**config.mk**
```make
export PLATFORM = asap7
export DESIGN_NAME = seq_pulse_gen_param
export DESIGN_NICKNAME = d
export VERILOG_FILES = /design/src/rtl/seq_pulse_pkg.sv /design/src/rtl/seq_dwell_cnt.sv /design/src/rtl/seq_pulse_gen_param.sv
export SDC_FILE = /design/constraint.sdc
export NUM_CORES = 1
export LEC_CHECK = 0
export ABC_CLOCK_PERIOD_IN_PS = 290
export BUFFER_PORTS_ARGS = -buffer_cell BUFx2_ASAP7_75t_R
export CORE_ASPECT_RATIO = 1.4
export CORE_MARGIN = 1.2
export CORE_UTILIZATION = 40
export CORNER = BC
export CTS_CLUSTER_SIZE = 28
export DETAILED_ROUTE_END_ITERATION = 7
export PLACE_DENSITY = 0.61
export SYNTH_ARGS = -nofsm -noshare
export SYNTH_HDL_FRONTEND = slang
export SYNTH_SLANG_ARGS = --single-unit
```
**constraint.sdc**
```tcl
# times in ps, capacitances in fF
create_clock -name clk -period 290 [get_ports clk]
set_input_delay 14.5 -clock clk [delete_from_list [all_inputs] [get_ports clk]]
set_output_delay 14.5 -clock clk [all_outputs]
set_load 0.5 [all_outputs]
```
**src/rtl/seq_pulse_pkg.sv**
```systemverilog
// seq_pulse_pkg: shared state encoding and configuration constants for the sequential pulse generator
package seq_pulse_pkg;
   typedef enum logic {IDLE = 1'b0, RUN = 1'b1} state_t;
   localparam logic MODE_CONT   = 1'b0;
   localparam logic MODE_SINGLE = 1'b1;
   localparam logic DIR_DOWN    = 1'b0;
   localparam logic DIR_UP      = 1'b1;
endpackage

```
**src/rtl/seq_dwell_cnt.sv**
```systemverilog
// seq_dwell_cnt: slot dwell counter, ticks on the enabled cycle where it reaches the limit
module seq_dwell_cnt #(
   parameter int DWELL_W = 8
) (
   input  logic               clk,
   input  logic               rst,
   input  logic               clr,
   input  logic               en,
   input  logic [DWELL_W-1:0] limit,
   output logic               tick
);
   logic [DWELL_W-1:0] cnt_q, cnt_d;
   always_comb begin
      tick  = (cnt_q == limit) && en;
      cnt_d = (clr || tick) ? '0 : en ? cnt_q + DWELL_W'(1) : cnt_q;
   end
   always_ff @(posedge clk) begin
      if (rst) cnt_q <= '0;
      else     cnt_q <= cnt_d;
   end
endmodule

```
**src/rtl/seq_pulse_gen_param.sv**
```systemverilog
// seq_pulse_gen_param: N-channel one-hot pulse sequencer with dwell, direction, single-shot, pause and abort
module seq_pulse_gen_param
   import seq_pulse_pkg::*;
#(
   parameter  int N       = 4,
   parameter  int DWELL_W = 8,
   localparam int IDX_W   = $clog2(N)
) (
   input  logic               clk,
   input  logic               rst,
   input  logic               start,
   input  logic               stop,
   input  logic               en,
   input  logic               mode,
   input  logic               dir,
   input  logic [DWELL_W-1:0] dwell,
   output logic [N-1:0]       q,
   output logic [IDX_W-1:0]   idx,
   output logic               busy,
   output logic               done
);
   localparam logic [IDX_W-1:0] TOP = IDX_W'(N - 1);
   state_t             state_q, state_d;
   logic               mode_q, mode_d, dir_q, dir_d, done_q, done_d, tick;
   logic [DWELL_W-1:0] dwell_q, dwell_d;
   logic [IDX_W-1:0]   idx_q, idx_d;
   logic [N-1:0]       q_q, q_d;

   seq_dwell_cnt #(.DWELL_W(DWELL_W)) u_cnt (
      .clk   (clk),
      .rst   (rst),
      .clr   (state_q != RUN),
      .en    ((state_q == RUN) && en),
      .limit (dwell_q),
      .tick  (tick)
   );

   always_comb begin
      state_d = state_q;
      mode_d  = mode_q;
      dir_d   = dir_q;
      dwell_d = dwell_q;
      idx_d   = idx_q;
      done_d  = 1'b0;
      if (state_q == RUN) begin
         if (stop) state_d = IDLE;
         else if (tick) begin
            if (idx_q == ((dir_q == DIR_UP) ? TOP : '0)) begin
               if (mode_q == MODE_SINGLE) begin
                  state_d = IDLE;
                  done_d  = 1'b1;
               end else idx_d = (dir_q == DIR_UP) ? '0 : TOP;
            end else idx_d = (dir_q == DIR_UP) ? idx_q + IDX_W'(1) : idx_q - IDX_W'(1);
         end
      end else begin
         state_d = IDLE;
         if (start && !stop) begin
            state_d = RUN;
            mode_d  = mode ? MODE_SINGLE : MODE_CONT;
            dir_d   = dir;
            dwell_d = dwell;
            idx_d   = (dir == DIR_DOWN) ? TOP : '0;
         end
      end
      if (state_d != RUN) idx_d = '0;
      q_d = (state_d == RUN) ? {{(N-1){1'b0}}, 1'b1} << idx_d : '0;
   end

   always_ff @(posedge clk) begin
      if (rst) begin
         state_q <= IDLE;
         mode_q  <= 1'b0;
         dir_q   <= 1'b0;
         dwell_q <= '0;
         idx_q   <= '0;
         q_q     <= '0;
         done_q  <= 1'b0;
      end else begin
         state_q <= state_d;
         mode_q  <= mode_d;
         dir_q   <= dir_d;
         dwell_q <= dwell_d;
         idx_q   <= idx_d;
         q_q     <= q_d;
         done_q  <= done_d;
      end
   end

   assign q    = q_q;
   assign idx  = idx_q;
   assign busy = (state_q == RUN);
   assign done = done_q;
endmodule

```
==> flow_summary.toml, run 1 <==
[global_route]
grt_use_total_pct = 4.70
grt_max_degree = 22
grt_overflow_total = 0
grt_pass1_wl_um = 543
grt_pass1_vias = 1283

[synth]
yosysTopAreaCell = "DFFHQNx1"
seq_area_frac_synth_pct = 38.1
synth_warnings = 1
ys_dominant_reg_cell = "DFFHQNx1"
avgSynthCellArea_sq_um = 0.134
synth_area_sq_um = 19.9
yosys.cell_types.count = 27
syn_inst = 149
synth_most_common_cell = "DFFHQNx1"
synth_nets = 164
yosys-top-cells-area = "DFFHQNx1, NAND2x1, OA211x2"
async_reset_ff_share_pct = 0
synth_top_area_share_pct = 38.1
synth_commonest_cells = "DFFHQNx1, NAND2x1, INVx1"
ys_seq_elements = 26

[timing]
rsz0062_at_grt = "no"
finalHoldWorstSlack_ps = 1.70
relSlewSlack_pct = 59.9
finalCritPeriodShare_pct = 74.3
worst_pin_slew_ps = 128
slew_viol_final = 0
hold_viol = 0
tns_ps = 0
fin_worst_skew_ps = 3.90
fin_crit_ps = 216
setup_viol = 0
timing.fmax_ghz = 4.64

[finish]
finish.instance_area_sq_um = 23.7
nNetsFinal = 194
drive_gt1_share_pct = 46.1
antenna_cells_inserted = 0
area_growth_pct = 18.8

[floorplanning]
ios = 23
fp.dieArea_sq_um = 89.9
core_sq_um = 47.7
die_x_um = 8.36
initial_core_util_pct = 41.8
fp.dieH_um = 10.7
rows = 30

[critical_path]
crit_buf_inv = 0
critical_path.max_fanout = 5
end_kind = "register"
cp_slowest_cell = "DFFHQNx1"
crit_family = "simple AND/OR/NAND/NOR gates"
path_cells = "XOR2x2 -> AO21x1 -> OR5x1 -> OA31x2 -> AOI211x1 -> AND3x2"
required_ps = 322
start_kind = "register"
arrival_ps = 248
crit_type = "register to register"
slowest_delay_ps = 53

[status]
outcome = "finished, final reports clean"

[detailed_routing]
wl_um = 318
ant_nets = 0
drt_iter0_drc = 29
wl_per_cell_um = 1.34
m2_length_um = 119
routed.top_layer = "M5"
firstDrtPassIters = 2
vias = 1279
wl_m4_um = 21
via_per_inst = 5.37
drc = 0
wl_m3_um = 169

[cts]
cts_root_buffer = "BUFx2"
path_clk_slew_ps = 34
cts_buffers = 3
cts_setup_buffers = 0
clock_path_buffers = 2
clock_latency_ps = 38
clock-sinks = 26
htreeDepth = 1
cts_tree = "done"

[power_and_ir_drop]
p_leak_nw = 13.8
power_density_nw_per_um2 = 11000
power.total_uw = 259
vdd_ir_drop_max_v = 0.00569

[worst_hold_path]
hp-class = "input port to register"

[job]
max_cap_violations = 0

[placed_design]
gp_congestion = 0.451
io_buffers = 22
place_area_sq_um = 22.6
detailed_place_hpwl_um = 263
## placed cells by master, fill, tap and decap left out
cell | synthesis | final
AND2x2 | 7 | 7
AND3x1 | 10 | 10
AND3x2 | 3 | 3
AND4x1 | 3 | 3
AO211x2 | 1 | 1
AO21x1 | 4 | 4
AOI211x1 | 1 | 1
AOI21x1 | 3 | 3
BUFx2 | 4 | 36
DFFHQNx1 | 26 | 26
INVx1 | 13 | 13
INVx2 | 1 | 1
INVx3 | 0 | 1
NAND2x1 | 17 | 17
NOR2x1 | 4 | 4
NOR3x1 | 2 | 2
OA211x2 | 12 | 12
OA21x2 | 6 | 6
OA31x2 | 2 | 2
OAI21x1 | 4 | 4
OR2x2 | 3 | 3
OR3x1 | 6 | 6
OR4x1 | 1 | 1
OR5x1 | 2 | 2
XNOR2x2 | 5 | 5
XOR2x2 | 5 | 5
## registers in the layout, summed over array words and instances, names as in the netlist
register,count
done,1
q,4
idx,2
dir_q,1
mode_q,1
u_cnt.cnt_q,8
busy,1
dwell_q,8
## metrics by stage
| step | worst slack, ps | util (%) | std cells |
|---|---|---|---|
| after global placement | 74.6 | 47.3 | 223 |
| after CTS | 71.2 | 49.6 | 238 |
| after floorplan | 83.4 | - | 149 |
| after global routing | 66.6 | 49.6 | 238 |
| final | 74.4 | 49.6 | 238 |
| after detailed placement | 71.8 | 47.3 | 223 |
## layout make-up
type	count	area (sq um)
fillers	270	24.0
clock buffers	3	0.219
clock inverters	1	0.0729
multi-input cells	101	11.0
inverters	14	0.627
flip-flops and latches	26	7.58
well taps	60	1.75
repair buffers	33	2.41
## layer usage
layer,vias up,global-route usage (%)
M7,-,0
M5,0,1.10
M4,12,1.78
M1,566,-
M3,42,10.2
M6,0,0
M2,659,9.62
## logic make-up after synthesis
logic type,after synthesis,share of synthesized area (%)
flops,26,38.1
buf+inv,22,6.66
compound gates,33,20.2
simple gates,58,27.0
xor+xnor,10,8.05
## power by group
| part | switching [mW] | internal (mW) | total [mW] |
|---|---|---|---|
| Clock | 0.0430 | 0.0164 | 0.0594 |
| Sequential | 0.00621 | 0.141 | 0.147 |
| Combinational | 0.0222 | 0.0303 | 0.0525 |
## path summary, 6_finish.rpt
kind,depth (start not counted),start,slack [ps],end
min reg2reg,2,u_cnt.cnt_q[7]$_SDFFE_PP0P_,50,u_cnt.cnt_q[7]$_SDFFE_PP0P_
max,6,u_cnt.cnt_q[6]$_SDFFE_PP0P_,74,q[2]$_SDFF_PP0_
max reg2reg,6,u_cnt.cnt_q[6]$_SDFFE_PP0P_,74,q[2]$_SDFF_PP0_
min,3,rst,2,busy$_SDFF_PP0_
## worst reg2reg max path: cells and delay by family, from the launching register on
kind             cells  stage delay, ps
flip-flops           1              53
XOR/XNOR             1              26
AO/OA/AOI/OAI        3              57
AND/OR/NAND/NOR      2              73
## repair_timing
action | 4_1_cts | 5_1_grt
hold buffers | 11 | 0
resized for setup | 0 | 0
hold endpoints to repair | 11 | 0
Note: power is estimated with default switching activity, not from simulation.
==> inputs of run 2 (changes only) <==
- ABC_CLOCK_PERIOD_IN_PS: 290 -> 220
- clock period: 290 -> 220 ps (I/O delays scaled with it)
==> flow_summary.toml, run 2 (synthesis results as in run 1) <==
[placed_design]
dp_cells = 230
detailed_place_hpwl_um = 279
pre_cts_slack_ps = 11.9
place_area_sq_um = 23.2
io_buffers = 22
gp_congestion = 0.453

[critical_path]
required_ps = 249
rr_endpoint = "q[2]$_SDFF_PP0_"
r2r_cells = 6
start_kind = "register"
end_kind = "register"
crit_start = "dwell_q[6]$_SDFFE_PP0P_"
rr_startpoint = "dwell_q[6]$_SDFFE_PP0P_"
rrSetupSlack_ps = 12
crit_type = "register to register"
cp-endpoint = "q[2]$_SDFF_PP0_"
arrival_ps = 237
critical_path.max_fanout = 5

[timing]
setup_viol = 0
rsz0062_at_grt = "no"
worst_pin_slew_ps = 45.1
finalCritPeriodShare_pct = 94.6
timing.fmax_ghz = 4.81
slew_viol_final = 0
hold_viol = 0
tns_ps = 0
worst_slack_ps = 11.9
fin_crit_ps = 208
relSlewSlack_pct = 85.9
fin_worst_skew_ps = 3.22

[global_route]
grt_max_degree = 21
grt_pass1_wl_um = 583
grt_use_total_pct = 5.09
grt_overflow_total = 0
grt_pass1_vias = 1452

[floorplanning]
fp.dieArea_sq_um = 89.9
initial_core_util_pct = 41.8
rows = 30
ios = 23
fp.dieH_um = 10.7
die_x_um = 8.36
core_sq_um = 47.7

[detailed_routing]
via_per_inst = 5.51
firstDrtPassIters = 2
wl_um = 346
drc = 0
ant_nets = 0
wl_per_cell_um = 1.40
drt_iter0_drc = 34
vias = 1360

[cts]
cts_tree = "done"
htreeDepth = 1
clock_latency_ps = 37
cts_buffers = 3
cts_root_buffer = "BUFx2"
clock-sinks = 26
clock_path_buffers = 2
path_clk_slew_ps = 32

[job]
max_cap_violations = 0

[finish]
area_growth_pct = 22.8
finish.instance_area_sq_um = 24.5
nNetsFinal = 203
drive_gt1_share_pct = 48.7
final_cells = 247
layout_commonest_cell = "BUFx2"
antenna_cells_inserted = 0
fin_util_pct = 51.3
final_cell_mix = "BUFx2, DFFHQNx1, NAND2x1"

[power_and_ir_drop]
vdd_ir_drop_max_v = 0.00672
power_density_nw_per_um2 = 14300
p_leak_nw = 14.8

[status]
outcome = "finished, final reports clean"

[worst_hold_path]
hp-class = "input port to register"
==> run 2: changes by cell type in the layout (fill, tap and decap cells not counted), sizes merged <==
| cell | delta |
|---|---|
| BUF | +10 |
| INV | -1 |
==> run 2: metrics by stage <==
stage,power (mW),hold slack (ps)
2_1_floorplan,0.257,11.0
3_3_place_gp,0.268,28.5
3_5_place_dp,0.269,28.7
4_1_cts,0.353,2.73
5_1_grt,0.362,1.22
6_report,0.350,3.16
==> run 2: area by class of cell <==
| cell class | count | area [sq um] |
|---|---|---|
| fillers | 254 | 23.2 |
| multi-input cells | 101 | 11.0 |
| flip-flops and latches | 26 | 7.58 |
| repair buffers | 42 | 3.16 |
| well taps | 60 | 1.75 |
| inverters | 14 | 0.627 |
| clock buffers | 4 | 0.335 |
==> run 2: timing repair <==
action | 4_1_cts | 5_1_grt
gates resized for setup | 0 | 0
endpoints found under the setup margin | 0 | 0
hold buffers | 13 | 0
hold endpoints to repair | 14 | 0
setup buffers | 0 | 0
==> run 2: routing by layer <==
layer	global-route usage, %	share of wire (%)	vias up	routed length, um
M1	-	-	584	-
M2	9.04	36	727	126
M3	12.3	56	39	193
M4	1.64	5.2	10	18
M5	1.44	2.6	0	9
M6	0	0	0	0
M7	0	0	-	0
==> run 2: worst min path at each step <==
stage	endpoint	startpoint	cells after the start
after floorplan	busy$_SDFF_PP0_	rst	1
after global placement	busy$_SDFF_PP0_	rst	2
after detailed placement	busy$_SDFF_PP0_	rst	2
after CTS	dwell_q[6]$_SDFFE_PP0P_	dwell[6]	3
after global routing	dwell_q[2]$_SDFFE_PP0P_	dwell[2]	3
final	dwell_q[2]$_SDFFE_PP0P_	dwell[2]	3
==> run 2: report_power, final <==
| group | leakage (nW) | internal, mW | switching (mW) |
|---|---|---|---|
| Clock | 0.217 | 0.0297 | 0.0537 |
| Combinational | 10.4 | 0.0422 | 0.0317 |
| Sequential | 4.26 | 0.186 | 0.00729 |
==> run 2: worst max-delay path: stages (launching register included) <==
cell and delay (ps):
DFFHQNx1 47, XOR2x2 25, AO21x1 16, OR5x1 48
OA31x2 24, AOI211x1 16, AND3x2 24
==> inputs of run 3 (changes only) <==
- CAP_MARGIN: unset -> 10
- CORE_UTILIZATION: 40 -> 48
- PLACE_DENSITY: 0.61 -> 0.7
==> flow_summary.toml, run 3 (synthesis results as in run 1) <==
[detailed_routing]
ant_nets = 0
wl_um = 342
drt_iter0_drc = 22
via_per_inst = 5.73
vias = 1369
drc = 0
firstDrtPassIters = 2
wl_per_cell_um = 1.43

[timing]
hold_viol = 0
finalHoldWorstSlack_ps = 3.13
timing.fmax_ghz = 4.95
setup_viol = 0
worst_slack_ps = 18.0
fin_crit_ps = 202
fin_worst_skew_ps = 3.31
rsz0062_at_grt = "no"
relSlewSlack_pct = 82.2
slew_viol_final = 0
finalCritPeriodShare_pct = 91.8
tns_ps = 0
worst_pin_slew_ps = 57.0

[placed_design]
gp_congestion = 0.466
io_buffers = 22
pre_cts_slack_ps = 19.0
detailed_place_hpwl_um = 271
dp_cells = 222

[finish]
antenna_cells_inserted = 0
final_cell_mix = "BUFx2, DFFHQNx1, NAND2x1"
area_growth_pct = 21.1
fillers = 215
drive_gt1_share_pct = 48.1
nNetsFinal = 201
final_cells = 239
layout_commonest_cell = "BUFx2"

[cts]
cts_tree = "done"
cts_root_buffer = "BUFx2"
clock-sinks = 26
cts_buffers = 3
htreeDepth = 1
cts_setup_buffers = 0
path_clk_slew_ps = 32
hold_buffers = 13
cts_resized = 0
clock_path_buffers = 2
clock_latency_ps = 37

[critical_path]
start_kind = "register"
end_kind = "register"
required_ps = 249
cp_slowest_cell = "DFFHQNx1"
critical_path.max_fanout = 4
arrival_ps = 231
crit_type = "register to register"
path_cells = "XOR2x2 -> AO21x1 -> OR5x1 -> OA31x2 -> AOI211x1 -> AND3x2"
slowest_delay_ps = 46

[global_route]
grt_overflow_total = 0
top_usage_layer = "M3"
grt_use_total_pct = 5.60
grt_use_m4_pct = 1.62
grt_max_degree = 21
grt_pass1_vias = 1422
grt_use_m2_pct = 9.99
use_m3_pct = 13.1
grt_pass1_wl_um = 579

[floorplanning]
fp.dieArea_sq_um = 78.6
fp.dieH_um = 10.0
die_x_um = 7.84
core_sq_um = 39.4
ios = 23
initial_core_util_pct = 50.6
rows = 27

[power_and_ir_drop]
power.total_uw = 349
p_leak_nw = 14.6
power_density_nw_per_um2 = 14500
vdd_ir_drop_max_v = 0.00524

[job]
max_cap_violations = 0

[worst_hold_path]
hp-class = "input port to register"

[status]
outcome = "finished, final reports clean"
-- run 3: cell count changes in the layout (fill, tap and decap cells not counted), sizes merged --
cell	previous run	this run
BUF	46	44
-- run 3: path summary, 6_finish.rpt --
path / cells after the start / end / startpoint / slack (ps)
setup / recovery: 6 / q[2]$_SDFF_PP0_ / dwell_q[6]$_SDFFE_PP0P_ / 18
setup reg to reg: 6 / q[2]$_SDFF_PP0_ / dwell_q[6]$_SDFFE_PP0P_ / 18
hold / removal: 3 / dwell_q[6]$_SDFFE_PP0P_ / dwell[6] / 3
hold reg to reg: 2 / u_cnt.cnt_q[7]$_SDFFE_PP0P_ / u_cnt.cnt_q[7]$_SDFFE_PP0P_ / 50
-- run 3: metrics by stage --
step | instance area (sq um) | utilization [%]
after floorplan | 19.9 | -
after global placement | 22.8 | 58.0
after detailed placement | 22.8 | 58.0
after CTS | 24.1 | 61.3
after global routing | 24.1 | 61.3
final | 24.1 | 61.3
-- run 3: power breakdown --
group	internal, mW	switching, mW	total, mW
clock	0.0296	0.0534	0.0831
combinational	0.0411	0.0308	0.0720
sequential	0.186	0.00787	0.194
total	0.257	0.0921	0.349
-- run 3: critical path, delay by kind of cell (launching register included) --
family          cells  cell delay, ps
compound gates      3              55
simple gates        2              67
flops               1              46
xor+xnor            1              25
-- run 3: area by class of cell --
| type | count | area [sq um] | area share (%) |
|---|---|---|---|
| repair buffers | 40 | 2.99 | 12.4 |
| well taps | 54 | 1.57 | 6.53 |
| flip-flops and latches | 26 | 7.58 | 31.4 |
| multi-input cells | 101 | 11.0 | 45.6 |
| clock buffers | 4 | 0.335 | 1.39 |
| inverters | 14 | 0.627 | 2.60 |
-- run 3: per-layer routing --
metal | up-vias | routed length (um)
M1 | 580 | -
M2 | 719 | 113
M3 | 56 | 191
M4 | 14 | 22
M5 | 0 | 15
M6 | 0 | 0
M7 | - | 0
